$ cat src/rtl/id_fwd_stage_if.sv
// Decode/forward stage bus: upstream handshake, regfile read port, forwarding
// sources and the registered result toward EX. The DUT takes the slave view.
interface id_fwd_stage_if #(
  parameter int unsigned XLEN        = 32,
  parameter int unsigned NUM_FWD     = 3,
  parameter int unsigned STALL_CNT_W = 16
);
  logic                     in_valid;
  logic                     in_ready;
  logic [31:0]              in_inst;
  logic [XLEN-1:0]          in_pc;
  logic                     flush;
  logic [4:0]               rs1;
  logic [4:0]               rs2;
  logic [XLEN-1:0]          reg_a;
  logic [XLEN-1:0]          reg_b;
  logic [NUM_FWD-1:0]       fwd_valid;
  logic [NUM_FWD-1:0]       fwd_wb;
  logic [5*NUM_FWD-1:0]     fwd_rd;
  logic [NUM_FWD-1:0]       fwd_data_ok;
  logic [XLEN*NUM_FWD-1:0]  fwd_data;
  logic                     out_valid;
  logic                     out_ready;
  logic [XLEN-1:0]          out_pc;
  logic [31:0]              out_inst;
  logic [XLEN-1:0]          out_rs1_val;
  logic [XLEN-1:0]          out_rs2_val;
  logic                     out_trap;
  logic [STALL_CNT_W-1:0]   stall_cnt;

  modport slave (
    input  in_valid, in_inst, in_pc, flush, reg_a, reg_b,
    input  fwd_valid, fwd_wb, fwd_rd, fwd_data_ok, fwd_data, out_ready,
    output in_ready, rs1, rs2, out_valid, out_pc, out_inst,
    output out_rs1_val, out_rs2_val, out_trap, stall_cnt
  );

  modport master (
    output in_valid, in_inst, in_pc, flush, reg_a, reg_b,
    output fwd_valid, fwd_wb, fwd_rd, fwd_data_ok, fwd_data, out_ready,
    input  in_ready, rs1, rs2, out_valid, out_pc, out_inst,
    input  out_rs1_val, out_rs2_val, out_trap, stall_cnt
  );
endinterface

$ cat src/rtl/id_fwd_stage.sv
// RV32I decode/forward stage: decodes operand usage and traps, resolves rs1/rs2
// through priority-ordered forwarding sources, stalls on not-ready operands and
// registers the result behind a valid/ready output register.
module id_fwd_stage #(
  parameter int unsigned XLEN        = 32,
  parameter int unsigned NUM_FWD     = 3,
  parameter int unsigned STALL_CNT_W = 16
) (
  input logic           clk,
  input logic           rst,
  id_fwd_stage_if.slave bus
);

  localparam logic [6:0] OpLui    = 7'b0110111;
  localparam logic [6:0] OpAuipc  = 7'b0010111;
  localparam logic [6:0] OpJal    = 7'b1101111;
  localparam logic [6:0] OpJalr   = 7'b1100111;
  localparam logic [6:0] OpBranch = 7'b1100011;
  localparam logic [6:0] OpLoad   = 7'b0000011;
  localparam logic [6:0] OpStore  = 7'b0100011;
  localparam logic [6:0] OpImm    = 7'b0010011;
  localparam logic [6:0] OpReg    = 7'b0110011;

  logic [6:0]      w_opcode;
  logic [2:0]      w_funct3;
  logic [4:0]      w_rs1;
  logic [4:0]      w_rs2;
  logic            w_use1;
  logic            w_use2;
  logic            w_trap;
  logic            w_hit1;
  logic            w_hit2;
  logic            w_ok1;
  logic            w_ok2;
  logic [XLEN-1:0] w_fdata1;
  logic [XLEN-1:0] w_fdata2;
  logic [XLEN-1:0] w_val1;
  logic [XLEN-1:0] w_val2;
  logic            w_hazard;
  logic            w_in_ready;

  logic                   r_valid;
  logic [XLEN-1:0]        r_pc;
  logic [31:0]            r_inst;
  logic [XLEN-1:0]        r_rs1_val;
  logic [XLEN-1:0]        r_rs2_val;
  logic                   r_trap;
  logic [STALL_CNT_W-1:0] r_stall_cnt;

  assign w_opcode = bus.in_inst[6:0];
  assign w_funct3 = bus.in_inst[14:12];
  assign w_rs1    = bus.in_inst[19:15];
  assign w_rs2    = bus.in_inst[24:20];
  assign bus.rs1  = w_rs1;
  assign bus.rs2  = w_rs2;

  // Decode which source operands the instruction consumes and whether it traps.
  always_comb begin
    w_use1 = 1'b0;
    w_use2 = 1'b0;
    w_trap = 1'b0;
    case (w_opcode)
      OpLui, OpAuipc, OpJal: begin
      end
      OpJalr: begin
        w_use1 = 1'b1;
        w_trap = (w_funct3 != 3'd0);
      end
      OpBranch: begin
        w_use1 = 1'b1;
        w_use2 = 1'b1;
        w_trap = (w_funct3 == 3'd2) || (w_funct3 == 3'd3);
      end
      OpLoad: begin
        w_use1 = 1'b1;
        w_trap = (w_funct3 == 3'd3) || (w_funct3 == 3'd6) || (w_funct3 == 3'd7);
      end
      OpStore: begin
        w_use1 = 1'b1;
        w_use2 = 1'b1;
        w_trap = (w_funct3 > 3'd2);
      end
      OpImm: w_use1 = 1'b1;
      OpReg: begin
        w_use1 = 1'b1;
        w_use2 = 1'b1;
      end
      default: w_trap = 1'b1;
    endcase
  end

  // Find the youngest matching source per operand; scanning oldest-first lets
  // lower indices overwrite, so a not-ready younger match masks older ones.
  always_comb begin
    w_hit1   = 1'b0;
    w_hit2   = 1'b0;
    w_ok1    = 1'b0;
    w_ok2    = 1'b0;
    w_fdata1 = '0;
    w_fdata2 = '0;
    for (int i = int'(NUM_FWD) - 1; i >= 0; i--) begin
      if (bus.fwd_valid[i] && bus.fwd_wb[i] && (bus.fwd_rd[i*5 +: 5] == w_rs1) &&
          (w_rs1 != 5'd0)) begin
        w_hit1   = 1'b1;
        w_ok1    = bus.fwd_data_ok[i];
        w_fdata1 = bus.fwd_data[i*XLEN +: XLEN];
      end
      if (bus.fwd_valid[i] && bus.fwd_wb[i] && (bus.fwd_rd[i*5 +: 5] == w_rs2) &&
          (w_rs2 != 5'd0)) begin
        w_hit2   = 1'b1;
        w_ok2    = bus.fwd_data_ok[i];
        w_fdata2 = bus.fwd_data[i*XLEN +: XLEN];
      end
    end
  end

  // Select operand values: x0 is hard zero, ready match beats the regfile.
  always_comb begin
    if (w_rs1 == 5'd0) begin
      w_val1 = '0;
    end else if (w_hit1 && w_ok1) begin
      w_val1 = w_fdata1;
    end else begin
      w_val1 = bus.reg_a;
    end
    if (w_rs2 == 5'd0) begin
      w_val2 = '0;
    end else if (w_hit2 && w_ok2) begin
      w_val2 = w_fdata2;
    end else begin
      w_val2 = bus.reg_b;
    end
  end

  assign w_hazard   = bus.in_valid && ((w_use1 && w_hit1 && !w_ok1) ||
                                       (w_use2 && w_hit2 && !w_ok2));
  assign w_in_ready = !w_hazard && (!r_valid || bus.out_ready) && !bus.flush;
  assign bus.in_ready = w_in_ready;

  // Output pipeline register: reset, flush, capture, drain, else hold.
  always_ff @(posedge clk) begin
    if (rst) begin
      r_valid   <= 1'b0;
      r_pc      <= '0;
      r_inst    <= '0;
      r_rs1_val <= '0;
      r_rs2_val <= '0;
      r_trap    <= 1'b0;
    end else if (bus.flush) begin
      r_valid <= 1'b0;
    end else if (bus.in_valid && w_in_ready) begin
      r_valid   <= 1'b1;
      r_pc      <= bus.in_pc;
      r_inst    <= bus.in_inst;
      r_rs1_val <= w_val1;
      r_rs2_val <= w_val2;
      r_trap    <= w_trap;
    end else if (bus.out_ready && r_valid) begin
      r_valid <= 1'b0;
    end
  end

  // Saturating count of hazard cycles; flushed cycles are not counted.
  always_ff @(posedge clk) begin
    if (rst) begin
      r_stall_cnt <= '0;
    end else if (w_hazard && !bus.flush && (r_stall_cnt != '1)) begin
      r_stall_cnt <= r_stall_cnt + STALL_CNT_W'(1);
    end
  end

  assign bus.out_valid   = r_valid;
  assign bus.out_pc      = r_pc;
  assign bus.out_inst    = r_inst;
  assign bus.out_rs1_val = r_rs1_val;
  assign bus.out_rs2_val = r_rs2_val;
  assign bus.out_trap    = r_trap;
  assign bus.stall_cnt   = r_stall_cnt;

endmodule

$ cat src/flat_wrapper.sv
// flat-port wrapper written by rule: the top's interface ports become plain ports
module id_fwd_stage_flat 
#(
  parameter int unsigned XLEN        = 32,
  parameter int unsigned NUM_FWD     = 3,
  parameter int unsigned STALL_CNT_W = 16
)
  (clk, rst, bus_in_valid, bus_in_inst, bus_in_pc, bus_flush, bus_reg_a, bus_reg_b, bus_fwd_valid, bus_fwd_wb, bus_fwd_rd, bus_fwd_data_ok, bus_fwd_data, bus_out_ready, bus_in_ready, bus_rs1, bus_rs2, bus_out_valid, bus_out_pc, bus_out_inst, bus_out_rs1_val, bus_out_rs2_val, bus_out_trap, bus_stall_cnt);
  id_fwd_stage_if #(.XLEN(XLEN), .NUM_FWD(NUM_FWD), .STALL_CNT_W(STALL_CNT_W)) bus_i ();
  input logic clk;
  input logic rst;
  input wire logic [$bits(bus_i.in_valid)-1:0] bus_in_valid;
  input wire logic [$bits(bus_i.in_inst)-1:0] bus_in_inst;
  input wire logic [$bits(bus_i.in_pc)-1:0] bus_in_pc;
  input wire logic [$bits(bus_i.flush)-1:0] bus_flush;
  input wire logic [$bits(bus_i.reg_a)-1:0] bus_reg_a;
  input wire logic [$bits(bus_i.reg_b)-1:0] bus_reg_b;
  input wire logic [$bits(bus_i.fwd_valid)-1:0] bus_fwd_valid;
  input wire logic [$bits(bus_i.fwd_wb)-1:0] bus_fwd_wb;
  input wire logic [$bits(bus_i.fwd_rd)-1:0] bus_fwd_rd;
  input wire logic [$bits(bus_i.fwd_data_ok)-1:0] bus_fwd_data_ok;
  input wire logic [$bits(bus_i.fwd_data)-1:0] bus_fwd_data;
  input wire logic [$bits(bus_i.out_ready)-1:0] bus_out_ready;
  output wire logic [$bits(bus_i.in_ready)-1:0] bus_in_ready;
  output wire logic [$bits(bus_i.rs1)-1:0] bus_rs1;
  output wire logic [$bits(bus_i.rs2)-1:0] bus_rs2;
  output wire logic [$bits(bus_i.out_valid)-1:0] bus_out_valid;
  output wire logic [$bits(bus_i.out_pc)-1:0] bus_out_pc;
  output wire logic [$bits(bus_i.out_inst)-1:0] bus_out_inst;
  output wire logic [$bits(bus_i.out_rs1_val)-1:0] bus_out_rs1_val;
  output wire logic [$bits(bus_i.out_rs2_val)-1:0] bus_out_rs2_val;
  output wire logic [$bits(bus_i.out_trap)-1:0] bus_out_trap;
  output wire logic [$bits(bus_i.stall_cnt)-1:0] bus_stall_cnt;
  assign bus_i.in_valid = bus_in_valid;
  assign bus_i.in_inst = bus_in_inst;
  assign bus_i.in_pc = bus_in_pc;
  assign bus_i.flush = bus_flush;
  assign bus_i.reg_a = bus_reg_a;
  assign bus_i.reg_b = bus_reg_b;
  assign bus_i.fwd_valid = bus_fwd_valid;
  assign bus_i.fwd_wb = bus_fwd_wb;
  assign bus_i.fwd_rd = bus_fwd_rd;
  assign bus_i.fwd_data_ok = bus_fwd_data_ok;
  assign bus_i.fwd_data = bus_fwd_data;
  assign bus_i.out_ready = bus_out_ready;
  assign bus_in_ready = bus_i.in_ready;
  assign bus_rs1 = bus_i.rs1;
  assign bus_rs2 = bus_i.rs2;
  assign bus_out_valid = bus_i.out_valid;
  assign bus_out_pc = bus_i.out_pc;
  assign bus_out_inst = bus_i.out_inst;
  assign bus_out_rs1_val = bus_i.out_rs1_val;
  assign bus_out_rs2_val = bus_i.out_rs2_val;
  assign bus_out_trap = bus_i.out_trap;
  assign bus_stall_cnt = bus_i.stall_cnt;
  id_fwd_stage #(.XLEN(XLEN), .NUM_FWD(NUM_FWD), .STALL_CNT_W(STALL_CNT_W)) u_core (.clk(clk), .rst(rst), .bus(bus_i));
endmodule
$ cat config.mk
export PLATFORM = asap7
export DESIGN_NAME = id_fwd_stage_flat
export DESIGN_NICKNAME = d
export VERILOG_FILES = /design/src/rtl/id_fwd_stage_if.sv /design/src/rtl/id_fwd_stage.sv /design/src/flat_wrapper.sv
export SDC_FILE = /design/constraint.sdc
export NUM_CORES = 1
export LEC_CHECK = 0
export BUFFER_PORTS_ARGS = -buffer_cell BUFx3_ASAP7_75t_R
export CORE_MARGIN = 2.5
export CORE_UTILIZATION = 45
export CORNER = WC
export DETAILED_ROUTE_END_ITERATION = 12
export GPL_ROUTABILITY_DRIVEN = 1
export PLACE_DENSITY = 0.74
export SYNTH_ARGS = -nofsm -noshare
export SYNTH_HDL_FRONTEND = slang
export SYNTH_SLANG_ARGS = --single-unit
$ cat constraint.sdc
# times in ps, capacitances in fF
create_clock -name clk -period 910 [get_ports clk]
set_input_delay 182 -clock clk [delete_from_list [all_inputs] [get_ports clk]]
set_output_delay 182 -clock clk [all_outputs]
set_load 2 [all_outputs]
==> results summary, run 1 <==
The placeable core region is 301 sq um. In the global route stage, overall resource usage came out at 11.5%. The launch point of the worst reg-to-reg path is u_core.bus.stall_cnt[3]. The detailed-routed wire length on M3 came out at 2170 microns.

The worst setup path is launched from a primary input. The floorplan die area came out at 506 sq um. Setup repair after global routing left no endpoint under its margin.

The final layout contains routed wiring with a total length of 4990 microns. The total of buffers placed on input and output ports came out at 409. The clock passes through at most 2 buffers. Global routing finished with a remaining overflow of 0. The post-layout minimum cycle time is 824 ps. The relative slew slack came out at 27.3%. The most numerous cell type found on the critical path is BUFx3.

The leakage power of the design came out at 2.54 uW. The sequential cell fraction of total power is 39.2%. Data arrives at the worst endpoint at 642 ps. The number of buffers added by the clock tree synthesis step came out at 17. In this run the worst setup path begins at bus_in_inst[24].

The H-tree was split into 4 levels. The clock group share of total power is 37.5%. The largest individual stage delay along the critical path comes from the cell OR5x1. The power share of the combinational group is 23.3%. Pin placement for this block handled 410 I/O pins. The number of instances in the synthesized netlist is 1,195. The global-route wire length before repair came out at 7170 microns.

The period utilization came out at 90.5%. The die is 22.5 microns tall. Max-cap violations in this run came to 0. The number of instances resized during post-cts repair came out at 0. By area the synthesized netlist is led by DFFHQNx1, OA21x2, AO21x1. The worst setup path is captured at a primary output.

Summed over its instances, the top area cell type makes up 30.9% of the synthesized netlist area. The overall power is 418 uW. The number of clock sinks seen by CTS came out at 146. The total setup buffers inserted after CTS came out at 0. By startpoint and endpoint, the worst setup path is classified as primary input to primary output.

The worst IR drop on VDD came out at 1.19 mV. The run finished with clean final reports. Among all cell types in the netlist, the one instantiated most often is OA21x2. The slew at the pin closest to its max-slew limit came out at 233 ps.

The number of DRC markers in iteration 0 came out at 319. From left edge to right edge, the die measures 22.5 microns. In this run the most critical hold path is launched from u_core.bus.stall_cnt[15]. The detailed-route wire length per cell is 2.98 microns. The number of unique standard cell types used by synthesis is 40. In the synthesized netlist the dominant register cell turns out to be DFFHQNx1. After synthesis, flip-flops and latches occupy 30.9% of the total area. The longest individual stage delay on the worst path came out at 99 ps. The floorplan has 64 rows. After the flow finishes, the layout carries non-filler instances totaling 1,678. The effective utilization at floorplan came out at 45.7%. The number of iterations in the first detailed-routing pass is 4. The layout cell share with drive strength beyond 1 is 51.0%. For this run, design rule violations remaining after detail routing come to 0. Final hold analysis gives a worst-case slack of 79.5 ps. Traced cell by cell, the critical path runs through BUFx3, OR5x1, AND5x1, AO22x2, OA22x2, OR3x2, AND2x2, OA21x2, BUFx3.

The final hold violation count came out at 0. The net switching power figure came out at 121 uW. The number of fill cells is 1,676.

The path category of the worst min-delay check is register to register. Detailed routing placed a total of 749 microns of wire on M4. The via density per instance came out at 7.49. The internal power came out at 295 uW. Of all cell types, the one taking the most synthesized area is DFFHQNx1.

For this run, the number of Yosys warnings is 1. The setup TNS is 0 ps. The final layout contains 1,790 nets. For this run, the share of the core covered by cells in the final layout is 59.2%.

The ratio of total power to cell area came out at 2350 mW/mm^2. After synthesis, the share of flip-flops with an asynchronous set or reset is 0%. Derived from the worst setup path, the maximum achievable clock frequency is 1210 MHz. The worst-skew pair later-pin latency came out at 127 ps. The number of diodes is 0. The net switching share of the total power came out at 29.0%. The mean instance size in the synthesized netlist came out at 0.115 sq um. Summing over every cut layer, the via total after detailed routing is 12,574. The via count of the first global-routing pass came out at 11,656.

The number of max-slew violations in the final report came out at 0. The wire length on M2 is 1630 microns. The detailed-placement wirelength estimate came out at 3920 microns. The pin count of the biggest net entering global routing came out at 72.

On the final layout, the worst clock skew is 8.32 ps. Along the worst path, the maximum fanout reaches 7. The final weighted congestion in routability-driven placement is 0.582. The post-synth net total is 1,448. The number of storage elements in the synthesis netlist is 146. The number of buffers inserted by hold repair at cts came out at 0.

The root buffer selected by CTS is BUFx4. The layout overhead on the synthesized area came out at 29.4%. The clock tree from TritonCTS is done. The count of nets left with antenna violations once routing finished came out at 0. Setup violations remaining at the end of the flow were counted as 0. The post-synthesis instance area is 138 sq um. Clock-pin slew was measured on the worst setup and hold paths at 27 ps. At the worst endpoint, the required time is 728 ps. In the synthesized netlist, the cells that appear most often are OA21x2, INVx1, AO21x1, DFFHQNx1, AND3x1. Counting tap cells, the placed design contains a total of 1,646 instances.
-- path summary, 6_finish.rpt --
check	endpoint	slack, ps	depth (start not counted)
setup / recovery	bus_in_ready	86	9
hold / removal	u_core.bus.stall_cnt[15]	80	1
setup reg to reg	u_core.bus.stall_cnt[8]	333	8
hold reg to reg	u_core.bus.stall_cnt[15]	80	1
-- critical path, delay by kind of cell --
| family | cells | cell delay (ps) |
|---|---|---|
| buf+inv | 2 | 64 |
| simple gates | 4 | 266 |
| compound gates | 3 | 127 |
-- flip-flops by register name, indices dropped and copies added, names as in the netlist --
signal	flops
u_core.bus.out_inst	32
u_core.bus.out_pc	32
u_core.bus.out_trap	1
u_core.bus.out_rs2_val	32
u_core.bus.stall_cnt	16
u_core.bus.out_valid	1
u_core.bus.out_rs1_val	32
-- cell families after synthesis --
group / after synthesis / share of synthesized area [%]
compound gates: 427 / 32.8
simple gates: 320 / 21.0
buf+inv: 271 / 11.6
flops: 146 / 30.9
xor+xnor: 31 / 3.61
-- metal layers --
layer,GRT usage (%),vias to the layer above,share of wire [%]
M7,0,-,0
M2,22.0,6535,33
M5,6.03,0,9.0
M4,7.34,257,15
M1,-,4769,-
M6,0,0,0
M3,21.4,1013,43
-- power by group through the flow --
| stage | registers, uW | logic, uW | clock network [uW] |
|---|---|---|---|
| finish | 164 | 97.4 | 157 |
| global route | 164 | 102 | 164 |
| CTS | 164 | 98.0 | 158 |
| detailed placement | 169 | 97.6 | 0 |
| global placement | 169 | 97.2 | 0 |
| floorplan | 169 | 57.4 | 0 |
-- area by class of cell --
| cell class | count | area (sq um) | share of cell area (%) |
|---|---|---|---|
| Multi-Input combinational cell | 778 | 79.2 | 44.4 |
| Sequential cell | 146 | 42.6 | 23.9 |
| Timing Repair Buffer | 436 | 38.2 | 21.4 |
| Inverter | 158 | 6.94 | 3.89 |
| Clock inverter | 14 | 3.83 | 2.15 |
| Clock buffer | 18 | 3.81 | 2.13 |
| Tap cell | 128 | 3.73 | 2.09 |
-- cell usage in the layout (no fill, tap or decap), types with 17 or more instances in the layout --
| cell | count |
|---|---|
| BUFx3 | 412 |
| OA21x2 | 165 |
| INVx1 | 157 |
| AO21x1 | 155 |
| DFFHQNx1 | 146 |
| AND3x1 | 133 |
| NOR2x1 | 78 |
| AND2x2 | 55 |
| AO221x1 | 32 |
| OA211x2 | 30 |
| XNOR2x2 | 25 |
| OA22x2 | 24 |
| BUFx2 | 17 |
-- metrics by stage --
step / worst slack [ps] / instance area, sq um
finish: 86.5 / 178
detailed placement: 89.2 / 171
global placement: 94.1 / 171
global route: 76.2 / 178
CTS: 88.7 / 178
floorplan: 145 / 138
(Power assumes the default switching activity.)
==> run 2, diff against run 1 <==
--- a/config.mk
+++ b/config.mk
@@ -9,6 +9,7 @@
 export CORE_MARGIN = 2.5
 export CORE_UTILIZATION = 45
 export CORNER = WC
+export CTS_BUF_LIST = BUFx8_ASAP7_75t_R BUFx16f_ASAP7_75t_R
 export DETAILED_ROUTE_END_ITERATION = 12
 export GPL_ROUTABILITY_DRIVEN = 1
 export PLACE_DENSITY = 0.74
==> results summary, run 2 (synthesis results as in run 1) <==
The wire length on M2 came out at 1630 microns. Post-CTS repair changed the size of 0 cells. The final antenna-violating net count is 0. In this run the static leakage power is 2.59 uW. Power spread over the standard cell area amounts to 2560 mW/mm^2. Leaving out fill and tap cells, the most frequent cell in the layout is BUFx3.

The slew at the pin closest to its max-slew limit is 229 ps. Static timing analysis puts the maximum clock frequency at 1210 MHz. The endpoint required time on the critical path is 728 ps. Of all nets on the critical path, the largest fanout is 7. The clock tree from TritonCTS is done. The number of diodes is 0. TritonCTS created 17 clock buffers. The detailed-route wire length per cell came out at 2.99 microns. The routed design uses 2190 microns of M3 wire. The height of the die came out at 22.5 microns. The clock-pin slew on the worst setup and hold paths is 21 ps.

The total of buffers placed on input and output ports is 409. The layout overhead on the synthesized area is 30.7%. The final wirelength came out at 5010 microns.

The initial utilization of the core area, before any placement, comes to 45.7%. The category of the most critical setup path is primary input to primary output. The count of maximum capacitance violations came out at 0. The total instance count after detailed placement is 1,646.

The number of buffers inserted by hold repair at cts is 0. Subtracting the final worst setup slack from the clock period gives 825 ps. The internal power came out at 330 uW. Clock latency on the worst-skew pair, taken at its later pin, is 112 ps. The flow ran to the end, and the final reports show no timing, DRC or antenna violations.

Of the available clock period, the critical path in the final layout requires 90.7%. The clock arrives with 8.88 ps of skew. The routed layout has 12,627 vias. In this run the horizontal extent of the chip is 22.5 microns. The total M4 wirelength after detailed routing is 746 microns. The net switching share of the total power came out at 27.9%.

The number of remaining DRC errors is 0. The overall routing resource usage is 11.5%. The path category of the worst min-delay check is register to register. Once the clock tree was built, the setup fixing pass inserted 0 buffers. The global-route wire length before repair is 7190 microns.

The power share of the combinational group came out at 21.1%. The final hold violation count is 0. For this design the total switching power over the nets is 129 uW. The clock group share of total power came out at 43.2%. The number of iterations in the first detailed-routing pass came out at 4. The residual overflow from global routing came out at 0. Detailed placement finished with a half-perimeter wire length of 3920 microns. After the first detailed-routing iteration, the DRC count stood at 373. The tree built by TritonCTS fans out to 146 sinks.

IR analysis of the VDD net gives a maximum drop of 1.45 mV. Overall power consumption after layout is estimated at 461 uW. The arrival time reported for the critical path endpoint is 643 ps.

410 I/O pins were placed. Setup repair after global routing left no endpoint under its margin. The core region is 301 sq um. The row count came out at 64.

The critical path endpoint category is a primary output. Setup violations remaining at the end of the flow were counted as 0. The H-tree level count is 4. Measured against its own limit, the worst slew margin works out to 28.5%. The final instance count without filler cells came out at 1,678. The layout cell share with drive strength beyond 1 came out at 51.0%.

The via count of the first global-routing pass is 11,653. The number of nets in the layout came out at 1,790. The die covers 506 sq um. The congestion estimate from routability-driven global placement came to 0.582. The setup TNS came out at 0 ps. The worst setup path is launched from a primary input. The clock passes through at most 2 buffers.

Leaving out fill and tap cells, the most frequent cells in the layout are BUFx3, OA21x2, INVx1. The sequential cell fraction of total power came out at 35.7%. After detailed routing, the number of vias per cell comes to 7.53.

The cell sitting at the root of the clock tree is a BUFx8. The pin count of the biggest net entering global routing is 72. The number of max-slew violations in the final report is 0.
-- run 2: cell count changes in the layout (fill, tap and decap cells not counted) --
cell / delta
BUFx24: -1
BUFx16f: +17
BUFx4: -1
BUFx10: -16
BUFx8: +1
-- run 2: through the flow --
step	worst slack (ps)	hold slack (ps)	cell area, sq um	util (%)
after floorplan	145	76.5	138	-
final	84.7	79.5	180	59.8
after global routing	76.2	84.8	180	59.8
after detailed placement	89.2	79.6	171	56.6
after global placement	94.1	78.2	171	56.6
after CTS	88.7	79.7	180	59.8
-- run 2: power by group through the flow --
stage                     combinational (uW)  clock [uW]  sequential (uW)
after detailed placement                97.6           0              169
after floorplan                         57.4           0              169
after global placement                  97.2           0              169
final                                   97.5         199              165
after global routing                     102         206              165
after CTS                               98.0         200              165
-- run 2: worst max-delay path: stages --
cell    delay (ps)
BUFx3           33
OR5x1           99
AND5x1          59
AO22x2          49
OA22x2          43
OR3x2           69
AND2x2          40
OA21x2          35
BUFx3           31
-- run 2: area by class of cell --
| type | count | area [sq um] |
|---|---|---|
| fillers | 1687 | 121 |
| multi-input cells | 778 | 79.2 |
| flip-flops and latches | 146 | 42.6 |
| repair buffers | 436 | 38.2 |
| inverters | 158 | 6.94 |
| clock buffers | 18 | 5.63 |
| clock inverters | 14 | 3.83 |
| well taps | 128 | 3.73 |
-- run 2: final timing paths --
kind	startpoint	endpoint	slack (ps)	cells after the start
worst min register to register	u_core.bus.stall_cnt[15]	u_core.bus.stall_cnt[15]	79	1
worst min-delay path	u_core.bus.stall_cnt[15]	u_core.bus.stall_cnt[15]	79	1
worst max-delay path	bus_in_inst[24]	bus_in_ready	85	9
worst max register to register	u_core.bus.stall_cnt[3]	u_core.bus.stall_cnt[8]	336	8
-- run 2: metal layers --
| layer | global-route usage (%) | part of all wire, % | up-vias |
|---|---|---|---|
| M7 | 0 | 0 | - |
| M1 | - | - | 4769 |
| M3 | 21.6 | 44 | 1012 |
| M6 | 0 | 0 | 0 |
| M4 | 7.21 | 15 | 250 |
| M2 | 22.1 | 33 | 6594 |
| M5 | 5.94 | 8.8 | 2 |
